`config.mk`:
```
export PLATFORM = ihp-sg13g2
export DESIGN_NAME = serial_sub16_ctrl
export DESIGN_NICKNAME = d
export VERILOG_FILES = /design/src/rtl/sub_pkg.sv /design/src/rtl/nibble_subtractor.sv /design/src/rtl/serial_sub16_ctrl.sv
export SDC_FILE = /design/constraint.sdc
export NUM_CORES = 1
export LEC_CHECK = 0
export BUFFER_PORTS_ARGS = -buffer_cell sg13g2_buf_2
export CAP_MARGIN = 20
export CORE_AREA = 18 18 133 136
export DETAILED_ROUTE_END_ITERATION = 16
export DIE_AREA = 0 0 151 154
export PLACE_DENSITY = 0.88
export SLEW_MARGIN = 25
export SYNTH_ARGS = -nofsm -noshare
export SYNTH_HDL_FRONTEND = slang
export SYNTH_SLANG_ARGS = --single-unit
```
`constraint.sdc`:
```
create_clock -name clk -period 1.6 [get_ports clk]
set_input_delay 0.16 -clock clk [delete_from_list [all_inputs] [get_ports clk]]
set_output_delay 0.16 -clock clk [all_outputs]
set_load 0.01 [all_outputs]
```
`src/rtl/sub_pkg.sv`:
```
// Shared constants, FSM state type and nibble select/insert helpers for the
// serial 16-bit subtractor.
package sub_pkg;

    localparam int unsigned WIDTH       = 16;
    localparam int unsigned NIBBLE      = 4;
    localparam int unsigned NUM_NIBBLES = 4;
    localparam int unsigned CNT_W       = 2;

    localparam logic [CNT_W-1:0] FIRST_NIBBLE = '0;
    localparam logic [CNT_W-1:0] LAST_NIBBLE  = CNT_W'(NUM_NIBBLES - 1);

    typedef enum logic [1:0] {
        IDLE = 2'd0,
        RUN  = 2'd1,
        DONE = 2'd2
    } state_t;

    function automatic logic [NIBBLE-1:0] get_nibble(
        input logic [WIDTH-1:0] word,
        input logic [CNT_W-1:0] idx
    );
        logic [NIBBLE-1:0] n;
        case (idx)
            2'd0:    n = word[3:0];
            2'd1:    n = word[7:4];
            2'd2:    n = word[11:8];
            default: n = word[15:12];
        endcase
        return n;
    endfunction

    function automatic logic [WIDTH-1:0] set_nibble(
        input logic [WIDTH-1:0]  word,
        input logic [CNT_W-1:0]  idx,
        input logic [NIBBLE-1:0] n
    );
        logic [WIDTH-1:0] w;
        w = word;
        case (idx)
            2'd0:    w[3:0]   = n;
            2'd1:    w[7:4]   = n;
            2'd2:    w[11:8]  = n;
            default: w[15:12] = n;
        endcase
        return w;
    endfunction

endpackage

```
`src/rtl/nibble_subtractor.sv`:
```
// Combinational 4-bit subtract slice with borrow-in and borrow-out.
module nibble_subtractor
    import sub_pkg::*;
(
    input  logic [NIBBLE-1:0] a,
    input  logic [NIBBLE-1:0] b,
    input  logic              bi,
    output logic [NIBBLE-1:0] d,
    output logic              bo
);

    logic [NIBBLE:0] res;

    // The extra MSB goes to 1 exactly when the unsigned result is negative.
    always_comb begin
        res = {1'b0, a} - {1'b0, b} - {{NIBBLE{1'b0}}, bi};
        d   = res[NIBBLE-1:0];
        bo  = res[NIBBLE];
    end

endmodule

```
`src/rtl/serial_sub16_ctrl.sv`:
```
// Serial 16-bit subtractor: one shared nibble slice walks the operands LSB
// first over four RUN cycles, then publishes the result for one DONE cycle.
module serial_sub16_ctrl
    import sub_pkg::*;
(
    input  logic             clk,
    input  logic             rst,
    input  logic             start,
    input  logic [WIDTH-1:0] a_in,
    input  logic [WIDTH-1:0] b_in,
    input  logic             bin,
    output logic             busy,
    output logic             done,
    output logic [WIDTH-1:0] diff,
    output logic             bout,
    output logic             zero
);

    state_t            state_q, state_d;
    logic [CNT_W-1:0]  cnt_q, cnt_d;
    logic [WIDTH-1:0]  a_q, a_d;
    logic [WIDTH-1:0]  b_q, b_d;
    logic              bin_q, bin_d;
    logic              borrow_q, borrow_d;
    logic [WIDTH-1:0]  work_q, work_d;
    logic [WIDTH-1:0]  diff_q, diff_d;
    logic              bout_q, bout_d;
    logic              zero_q, zero_d;
    logic              done_q, done_d;
    logic              busy_q, busy_d;

    logic [NIBBLE-1:0] slice_a;
    logic [NIBBLE-1:0] slice_b;
    logic              slice_bi;
    logic [NIBBLE-1:0] slice_d;
    logic              slice_bo;
    logic [WIDTH-1:0]  work_next;

    always_comb begin
        slice_a  = get_nibble(a_q, cnt_q);
        slice_b  = get_nibble(b_q, cnt_q);
        slice_bi = (cnt_q == FIRST_NIBBLE) ? bin_q : borrow_q;
    end

    nibble_subtractor u_slice (
        .a  (slice_a),
        .b  (slice_b),
        .bi (slice_bi),
        .d  (slice_d),
        .bo (slice_bo)
    );

    always_comb begin
        work_next = set_nibble(work_q, cnt_q, slice_d);

        state_d  = state_q;
        cnt_d    = cnt_q;
        a_d      = a_q;
        b_d      = b_q;
        bin_d    = bin_q;
        borrow_d = borrow_q;
        work_d   = work_q;
        diff_d   = diff_q;
        bout_d   = bout_q;
        zero_d   = zero_q;
        done_d   = 1'b0;
        busy_d   = busy_q;

        case (state_q)
            IDLE: begin
                if (start) begin
                    a_d      = a_in;
                    b_d      = b_in;
                    bin_d    = bin;
                    borrow_d = 1'b0;
                    cnt_d    = FIRST_NIBBLE;
                    state_d  = RUN;
                    busy_d   = 1'b1;
                end
            end
            RUN: begin
                work_d   = work_next;
                borrow_d = slice_bo;
                cnt_d    = cnt_q + 2'd1;
                // Visible outputs change only here so partial sums never leak.
                if (cnt_q == LAST_NIBBLE) begin
                    state_d = DONE;
                    done_d  = 1'b1;
                    diff_d  = work_next;
                    bout_d  = slice_bo;
                    zero_d  = (work_next == '0);
                end
            end
            DONE: begin
                state_d = IDLE;
                busy_d  = 1'b0;
            end
            default: begin
                state_d = IDLE;
                busy_d  = 1'b0;
            end
        endcase
    end

    always_ff @(posedge clk) begin
        if (rst) begin
            state_q  <= IDLE;
            cnt_q    <= '0;
            a_q      <= '0;
            b_q      <= '0;
            bin_q    <= 1'b0;
            borrow_q <= 1'b0;
            work_q   <= '0;
            diff_q   <= '0;
            bout_q   <= 1'b0;
            zero_q   <= 1'b1;
            done_q   <= 1'b0;
            busy_q   <= 1'b0;
        end else begin
            state_q  <= state_d;
            cnt_q    <= cnt_d;
            a_q      <= a_d;
            b_q      <= b_d;
            bin_q    <= bin_d;
            borrow_q <= borrow_d;
            work_q   <= work_d;
            diff_q   <= diff_d;
            bout_q   <= bout_d;
            zero_q   <= zero_d;
            done_q   <= done_d;
            busy_q   <= busy_d;
        end
    end

    assign busy = busy_q;
    assign done = done_q;
    assign diff = diff_q;
    assign bout = bout_q;
    assign zero = zero_q;

endmodule

```
==> results of run 1 <==
-- worst paths after layout --
path	end	slack, ns	depth (start not counted)
worst max register to register	zero	-0.05	10
worst min-delay path	b_q[15]	0.03	3
worst max-delay path	zero	-0.05	10
worst min register to register	diff[5]	0.29	2
-- layout make-up --
| type | count | area (um2) | area share (%) |
|---|---|---|---|
| inverters | 14 | 78.0 | 0.879 |
| tie cells | 72 | 523 | 5.88 |
| multi-input cells | 284 | 2790 | 31.5 |
| flip-flops and latches | 72 | 3530 | 39.8 |
| repair buffers | 146 | 1520 | 17.1 |
| clock inverters | 8 | 43.5 | 0.490 |
| clock buffers | 17 | 392 | 4.41 |
-- per-stage QoR --
step                      std cells  instance area, um2  worst slack [ns]  hold WS (ns)
after global routing            613                8880            -0.124        0.0197
final                           613                8880           -0.0539        0.0334
after floorplan                 466                7050            0.0933         0.266
after global placement          534                7640            0.0244         0.280
after CTS                       602                8700           0.00925       0.00168
after detailed placement        534                7640           -0.0530         0.291
-- power groups by stage --
stage	logic, mW	registers (mW)	clock network, mW
detailed placement	0.358	2.57	0
global route	0.516	2.55	1.37
global placement	0.341	2.57	0
CTS	0.432	2.55	1.29
floorplan	0.253	2.56	0
finish	0.474	2.55	1.27
-- cells by family after synthesis --
| group | after synthesis | share of synthesized area [%] |
|---|---|---|
| AOI/OAI and AO/OA | 88 | 12.6 |
| and+or+nand+nor | 177 | 21.4 |
| DFF | 72 | 54.0 |
| muxes | 12 | 5.78 |
| other | 1 | 0.111 |
| xor gates and xnor gates | 7 | 1.56 |
| buffers and inverters | 38 | 4.53 |
-- cell usage after synthesis, drive strengths merged (2+ instances only) --
cell    number  area share (%)
nor3         9             1.2
inv         14             1.2
a21oi       66             9.2
xnor2        6             1.3
a21o         5            0.97
nor2b       12             1.7
nand2      102              11
buf         24             3.4
mux2         4             1.1
nand2b       8             1.1
or2          3            0.42
dfrbpq      72              54
or3          2            0.39
nor2        32             3.6
o21ai       14             1.9
mux4         8             4.7
nor4         4            0.67
a22oi        2            0.33
-- registers in the layout, indices dropped and copies added, names as in the netlist --
name      count
zero          1
b_q          16
work_q       14
a_q          16
busy          1
state_q       2
borrow_q      1
diff         16
done          1
bin_q         1
bout          1
cnt_q         2
-- timing repair --
action | CTS | global route
gates resized for setup | 9 | 17
endpoints found under the hold margin | 29 | 2
hold buffers | 31 | 2
pin swaps | 11 | 9
endpoints found under the setup margin | 8 | 25
setup buffers | 12 | 9
-- per-layer routing --
metal / vias to the layer above / GRT usage (%) / share of wire (%)
Metal2: 1512 / 22.1 / 57
Metal5: - / 0 / 0
Metal4: 0 / 0.0961 / 5.7
Metal3: 120 / 10.9 / 38
Metal1: 1739 / - / -
-- tightest hold or removal path: cells and delay by family --
| kind | cells | cell delay, ns |
|---|---|---|
| buffers and inverters | 1 | 0.06 |
| AO/OA/AOI/OAI | 1 | 0.06 |
| AND/OR/NAND/NOR | 1 | 0.05 |
==> impl_metrics.json, run 1 <==
{
  "end_kind": "register",
  "nets": 643,
  "fin_crit_ns": 1.65,
  "yosys_warnings": 1,
  "switching_power_mw": 0.773,
  "crit_path_start": "cnt_q[0]",
  "status": "finished with violations",
  "synthFlopType": "dfrbpq_1",
  "p_int_mw": 3.51,
  "crit_family": "compound AO/OA/AOI/OAI gates",
  "io_pins": 56,
  "worstSetupPathType": "reg2reg",
  "first_pass_iters": 4,
  "dieHeight_um": 154,
  "initial_core_util_pct": 50.2,
  "wl_metal4_um": 774,
  "synth.distinct_cells": 30,
  "timing.rr.start": "cnt_q[0]",
  "tightest_slew_ns": 0.370,
  "fin_tns_setup_ns": -0.0743,
  "drtIter0Drc": 156,
  "sequentialPowerShare_pct": 59.4,
  "wl_um": 13500,
  "pwr-share-comb_pct": 11.1,
  "post-route-period-util_pct": 103,
  "drc": 0,
  "grt_max_degree": 17,
  "port_buffers": 55,
  "cts_buffers": 17,
  "clkTransAtPathRegs_ns": 0.03,
  "slowest_stage": "mux4_1",
  "p_per_area_nw_per_um2": 483,
  "num_tap_cells": 0,
  "wl_metal2_um": 7670,
  "layout_common_cells": "nand2_1, tiehi, dfrbpq_1",
  "grt_antenna_before_repair": 0,
  "max_freq_ghz": 0.605,
  "cpMostUsedCell": "o21ai_1",
  "cpPeakStageDelay_ns": 0.26,
  "power_mw": 4.29,
  "yosysSeqAreaShare_pct": 54.0,
  "p_clk_share_pct": 29.5,
  "crit_path_max_fanout": 6,
  "wl_per_cell_um": 22.1,
  "finalHoldViolCount": 0,
  "violations": "max-fanout violations, negative setup slack",
  "required_ns": 1.81,
  "final_common_cell": "nand2_1",
  "slew_violations": 0,
  "fillers": 603,
  "dr_total_vias": 3371,
  "clockBufferDepth": 2,
  "syn_area_um2": 6530,
  "maxCapViolCount": 0,
  "hp-class": "in2reg",
  "p_sw_share_pct": 18.0,
  "path_cells": "buf_8, mux4_1, nor2b_2, buf_1, nor2_1, xnor2_1, o21ai_1, a21o_1, nand4_1, o21ai_1",
  "grt.total_usage_pct": 8.01,
  "die-width_um": 151,
  "synth.avg_cell_area_um2": 16.5,
  "cts-root-buf": "buf_4",
  "tritoncts": "done",
  "clock-sinks": 72,
  "rsz0062_at_grt": "yes",
  "drive_gt1_share_pct": 17.0,
  "hpwl_um": 9560,
  "clock_skew_ns": 0.00377,
  "area_growth_pct": 35.9,
  "grt_pass1_vias": 3307,
  "die_area_um2": 23300,
  "startpoint_type": "register",
  "avgViaCountPerCell": 5.50,
  "n_antenna_cell": 0,
  "globalplace.congestion": 0.516,
  "final_core_util_pct": 68.3,
  "core_area_um2": 13000,
  "total_leakage_power_nw": 318,
  "slew_headroom_pct": 85.2,
  "synth_cells": 395,
  "grt_pass1_wl_um": 21200,
  "crit_buf_inv": 2,
  "ys_seq_elements": 72,
  "vdd_drop_max_uv": 6610,
  "htreeDepth": 4,
  "antenna_left": 0,
  "drv_fanout": 1,
  "clkLatencyLatePin_ns": 0.33,
  "wl_metal3_um": 5090,
  "arrival_ns": 1.86,
  "grt-ovfl-total": 0,
  "placementRows": 30,
  "hold_start": "b_in[15]",
  "setup_viol": 2,
  "setup_slack_ns": -0.0539
}
No activity file was read; power rests on OpenSTA's default activity.
==> inputs of run 2 (changes only) <==
--- a/config.mk
+++ b/config.mk
@@ -7,9 +7,9 @@
 export LEC_CHECK = 0
 export BUFFER_PORTS_ARGS = -buffer_cell sg13g2_buf_2
 export CAP_MARGIN = 20
-export CORE_AREA = 18 18 133 136
+export CORE_AREA = 18 18 115 156
 export DETAILED_ROUTE_END_ITERATION = 16
-export DIE_AREA = 0 0 151 154
+export DIE_AREA = 0 0 133 174
 export PLACE_DENSITY = 0.88
 export SLEW_MARGIN = 25
 export SYNTH_ARGS = -nofsm -noshare
==> run 2 against run 1 <==
The flow still finishes with violations (max-fanout violations, negative setup slack). Combinational power up 5.9%. Wire length increased by 5.2%. Global-route usage grew 0.70 points. Via count grew 0.18%. Critical path depth unchanged. Non-clock buffer count decreased by 4. Register-to-register slack got worse by 0.03 ns. Total power up 0.52%. Fmax is 1.9% lower. Die area down 0.48%. Worst hold slack worse by 0.024 ns. Largest power group unchanged.
==> impl_metrics.json, run 2 (same netlist as run 1, synthesis figures left out) <==
{
  "initial_core_util_pct": 49.8,
  "whs_path_depth": 3,
  "crit_path_start": "cnt_q[0]",
  "drv_fanout": 1,
  "clkTransAtPathRegs_ns": 0.03,
  "placementRows": 36,
  "grt.total_usage_pct": 8.70,
  "grt_pass1_vias": 3299,
  "drtIter0Drc": 248,
  "wl_metal2_um": 8310,
  "finalHoldViolCount": 0,
  "violations": "max-fanout violations, negative setup slack",
  "clkLatencyLatePin_ns": 0.34,
  "rsz0062_at_grt": "yes",
  "avgViaCountPerCell": 5.55,
  "setup_viol": 2,
  "slew_headroom_pct": 84.3,
  "end_kind": "register",
  "die-width_um": 133,
  "core_area_um2": 13100,
  "cts_buffers": 17,
  "post-route-period-util_pct": 105,
  "startpoint_type": "register",
  "grt-ovfl-total": 0,
  "drive_gt1_share_pct": 17.2,
  "power_mw": 4.31,
  "final_core_util_pct": 67.2,
  "wl_metal3_um": 4760,
  "wl_um": 14200,
  "final_common_cell": "nand2_1",
  "worstSetupPathType": "reg2reg",
  "dr_total_vias": 3377,
  "status": "finished with violations",
  "arrival_ns": 1.89,
  "dieHeight_um": 174,
  "tightest_slew_ns": 0.394,
  "grt_pass1_wl_um": 22000,
  "slowest_stage": "mux4_1",
  "max_freq_ghz": 0.593,
  "p_per_area_nw_per_um2": 488,
  "timing.rr.start": "cnt_q[0]",
  "die_area_um2": 23100,
  "clock-sinks": 72,
  "reg2reg_depth": 10,
  "setup_slack_ns": -0.0866,
  "htreeDepth": 4,
  "io_pins": 56,
  "first_pass_iters": 4,
  "globalplace.congestion": 0.502,
  "grt_max_degree": 17,
  "use_metal4_pct": 0.602,
  "clockBufferDepth": 2,
  "cpMostUsedCell": "o21ai_1",
  "port_buffers": 55,
  "wl_metal4_um": 1160,
  "grt.busiest_layer": "Metal2",
  "metal3_usage_pct": 10.4,
  "holdWs_ns": 0.00980,
  "tritoncts": "done",
  "hold_start": "a_in[7]",
  "fin_crit_ns": 1.69,
  "clock_skew_ns": 0.00569,
  "wl_per_cell_um": 23.4,
  "hpwl_um": 10200,
  "crit_path_max_fanout": 7,
  "path_cells": "buf_8, mux4_1, buf_1, a21o_1, o21ai_1, a21oi_2, xnor2_1, o21ai_1, nand4_1, o21ai_1",
  "cpPeakStageDelay_ns": 0.28,
  "hp-class": "in2reg",
  "n_antenna_cell": 0,
  "pre_cts_ws_ns": -0.0610,
  "antenna_left": 0,
  "num_tap_cells": 0,
  "grt_antenna_before_repair": 0,
  "vdd_drop_max_uv": 8620,
  "slew_violations": 0,
  "gr-usage-metal2_pct": 25.8,
  "maxCapViolCount": 0,
  "drc": 0,
  "required_ns": 1.80,
  "total_leakage_power_nw": 325,
  "layout_common_cells": "nand2_1, tiehi, dfrbpq_1",
  "nets": 639,
  "cts-root-buf": "buf_4",
  "area_growth_pct": 35.0
}
==> run 2: changes by cell type in the layout (fill, tap and decap cells not counted), sizes merged <==
cell,change
buf,+1
dlygate4sd3,-5
==> run 2: cell type report <==
type                            count  area, um2
Clock buffer                       17        392
Clock inverter                      8       43.5
Fill cell                         622       4310
Inverter                           14       90.7
Multi-Input combinational cell    284       2780
Sequential cell                    72       3530
Tie cell                           72        523
Timing Repair Buffer              142       1460
==> run 2: per-stage QoR <==
stage                     cells  setup TNS (ns)  instance area (um2)
after floorplan             466               0                 7050
after global placement      539               0                 7650
after detailed placement    539          -0.242                 7650
after CTS                   596               0                 8600
after global routing        609          -0.710                 8820
final                       609          -0.101                 8820
==> run 2: report_power, final <==
part	internal [mW]	switching, mW	total [mW]
Sequential	2.51	0.0345	2.55
Combinational	0.246	0.255	0.502
Clock	0.768	0.489	1.26
==> run 2: worst paths after layout <==
path / end / slack [ns]
setup / recovery: zero / -0.09
hold / removal: a_q[7] / 0.01
setup reg to reg: zero / -0.09
hold reg to reg: diff[12] / 0.29
==> run 2: critical path, delay by kind of cell (launching register included) <==
kind                      cells  cell delay (ns)
buffers and inverters         2             0.21
AOI/OAI and AO/OA             5             0.57
xor gates and xnor gates      1             0.14
DFF                           1             0.21
and+or+nand+nor               1             0.15
muxes                         1             0.28
==> run 2: metal layers <==
metal	share of wire (%)	vias up
Metal3	33	157
Metal1	-	1737
Metal4	8.2	2
Metal2	58	1481
Metal5	0.042	-
==> run 2: repair_timing <==
item	in CTS	in global routing
setup buffers	5	12
resized for setup	5	24
pin swaps	7	12
endpoints found under the setup margin	8	12
cloned	0	0
hold buffers	27	1
hold endpoints to repair	27	1
==> inputs of run 3 (changes only) <==
--- a/config.mk
+++ b/config.mk
@@ -5,12 +5,13 @@
 export SDC_FILE = /design/constraint.sdc
 export NUM_CORES = 1
 export LEC_CHECK = 0
+export ABC_AREA = 1
 export BUFFER_PORTS_ARGS = -buffer_cell sg13g2_buf_2
 export CAP_MARGIN = 20
 export CORE_AREA = 18 18 115 156
 export DETAILED_ROUTE_END_ITERATION = 16
 export DIE_AREA = 0 0 133 174
-export PLACE_DENSITY = 0.88
+export PLACE_DENSITY = 0.89
 export SLEW_MARGIN = 25
 export SYNTH_ARGS = -nofsm -noshare
 export SYNTH_HDL_FRONTEND = slang
==> run 3 against run 2 <==
The run still ends with max-fanout violations, negative setup slack unresolved. Synthesized area grew 1.8%. Wire length rose by 1.1%. Critical path depth is 7 higher. Clock skew up 0.0090 ns. First-iteration DRC count up 11%. Total power increased by 5.9%. Sequential share of layout area rose by 0.27 points. Cell count increased by 11%. Highest routed layer unchanged.
==> impl_metrics.json, run 3 <==
{
  "status": "finished with violations",
  "violations": "max-fanout violations, negative setup slack",
  "arrival_ns": 2.02,
  "clock-sinks": 73,
  "grt-ovfl-total": 0,
  "power_mw": 4.56,
  "setup_viol": 20,
  "synth_cells": 437,
  "pre_cts_ws_ns": -0.131,
  "cts-root-buf": "buf_4",
  "required_ns": 1.81,
  "clkTransAtPathRegs_ns": 0.04,
  "initial_core_util_pct": 50.6,
  "placementRows": 36,
  "num_tap_cells": 0,
  "grt_pass1_wl_um": 21400,
  "multi_input_area_um2": 2620,
  "final_common_cell": "buf_1",
  "yosysMostFrequentCell": "dfrbpq_1",
  "yosysSeqAreaShare_pct": 53.8,
  "wl_um": 14400,
  "total_leakage_power_nw": 323,
  "antenna_left": 0,
  "wl_per_cell_um": 21.3,
  "drc": 0,
  "core_area_um2": 13100,
  "vdd_drop_max_uv": 5130,
  "synth_common_cells": "dfrbpq_1, o21ai_1, a21oi_1",
  "clockBufferDepth": 2,
  "layout_common_cells": "buf_1, tiehi, o21ai_1",
  "die_area_um2": 23100,
  "setup_slack_ns": -0.202,
  "end_kind": "register",
  "startpoint_type": "register",
  "area_growth_pct": 33.6,
  "max_freq_ghz": 0.555,
  "synthFlopType": "dfrbpq_1",
  "final_area_um2": 8890,
  "n_antenna_cell": 0,
  "register_area_um2": 3580,
  "finalHoldViolCount": 0,
  "p_per_area_nw_per_um2": 513,
  "worstSetupPathType": "reg2reg",
  "dr_total_vias": 3730,
  "post-route-period-util_pct": 113,
  "tightest_slew_ns": 0.230,
  "clkLatencyLatePin_ns": 0.34,
  "io_pins": 56,
  "die-width_um": 133,
  "syn_area_um2": 6650,
  "holdWs_ns": 0.0266,
  "avgViaCountPerCell": 5.51,
  "hpwl_um": 10900,
  "synth.avg_cell_area_um2": 15.2,
  "first_pass_iters": 4,
  "fin_tns_setup_ns": -2.01,
  "crit_path_max_fanout": 7,
  "tritoncts": "done",
  "drive_gt1_share_pct": 20.7,
  "yosysTopAreaCell": "dfrbpq_1",
  "synth_top_area_share_pct": 53.8,
  "port_buffers": 55,
  "drv_fanout": 1,
  "place_area_um2": 8010,
  "fin_crit_ns": 1.80,
  "fillers": 616,
  "grt_max_degree": 17,
  "ys_top_cells_by_area": "dfrbpq_1, o21ai_1, a21oi_1",
  "nets": 708,
  "drtIter0Drc": 276,
  "grt.total_usage_pct": 8.29,
  "slowest_stage": "dfrbpq_2",
  "ys_seq_elements": 73,
  "maxCapViolCount": 0,
  "globalplace.congestion": 0.507,
  "hp-class": "in2reg",
  "htreeDepth": 4,
  "rsz0062_at_grt": "yes",
  "clock_skew_ns": 0.0147,
  "dieHeight_um": 174,
  "grt_antenna_before_repair": 0,
  "r2r_slack_ns": -0.20,
  "slew_violations": 0,
  "cts_buffers": 17,
  "yosys_warnings": 1,
  "synth.distinct_cells": 28,
  "slew_headroom_pct": 90.8,
  "grt_pass1_vias": 3417,
  "path_cells": "buf_1, nand2_2, buf_1, nor2_1, nor4_2, inv_1, buf_1, nand2_2, a21oi_2, nand2_2, nand2b_2, nand3_1, nand2_1, nand3_1, nor2_1, nand2_1, nand2_1",
  "cpPeakStageDelay_ns": 0.23
}
-- run 3: metal layers --
| layer | up-vias | wire [um] | track usage (%) |
|---|---|---|---|
| Metal1 | 1896 | - | - |
| Metal2 | 1629 | 8150 | 24.0 |
| Metal3 | 197 | 4970 | 10.2 |
| Metal4 | 8 | 1230 | 0.682 |
| Metal5 | - | 34 | 0 |
-- run 3: worst paths after layout --
check | start | endpoint | cells past startpoint
worst max-delay path | cnt_q[0] | zero | 17
worst min register to register | diff[12] | diff[12] | 2
worst min-delay path | b_in[6] | b_q[6] | 3
worst max register to register | cnt_q[0] | zero | 17
-- run 3: area by class of cell --
class                           instances  share of cell area, %
Sequential cell                        73                   40.3
Multi-Input combinational cell        280                   29.5
Timing Repair Buffer                  167                   15.6
Tie cell                               73                   5.96
Clock buffer                           17                   4.41
Inverter                               60                   3.84
Clock inverter                          7                  0.429
-- run 3: cells by family after synthesis --
logic type,after synthesis,synth area share [%]
AOI/OAI and AO/OA,147,20.5
buffers and inverters,83,8.65
xor gates and xnor gates,3,0.655
and+or+nand+nor,130,16.3
other,1,0.109
DFF,73,53.8
-- run 3: critical path: cells and delay by family, from the launching register on --
kind / cells / cell delay (ns)
AND/OR/NAND/NOR: 12 / 0.97
AO/OA/AOI/OAI: 1 / 0.11
buffers and inverters: 4 / 0.37
flip-flops: 1 / 0.23
-- run 3: what timing repair did --
| action | 4_1_cts | 5_1_grt |
|---|---|---|
| setup buffers | 10 | 20 |
| gates resized for setup | 4 | 38 |
| hold buffers | 1 | 5 |
| pin swaps | 9 | 17 |
| hold endpoints to repair | 1 | 5 |
| endpoints found under the setup margin | 13 | 24 |
-- run 3: per-stage QoR --
step,util [%],cells
floorplan,-,509
global placement,61.0,621
detailed placement,61.0,621
CTS,65.0,656
global route,67.7,677
finish,67.7,677
-- run 3: power breakdown --
part	internal, mW	switching (mW)
logic	0.272	0.416
clock network	0.767	0.478
registers	2.59	0.0369
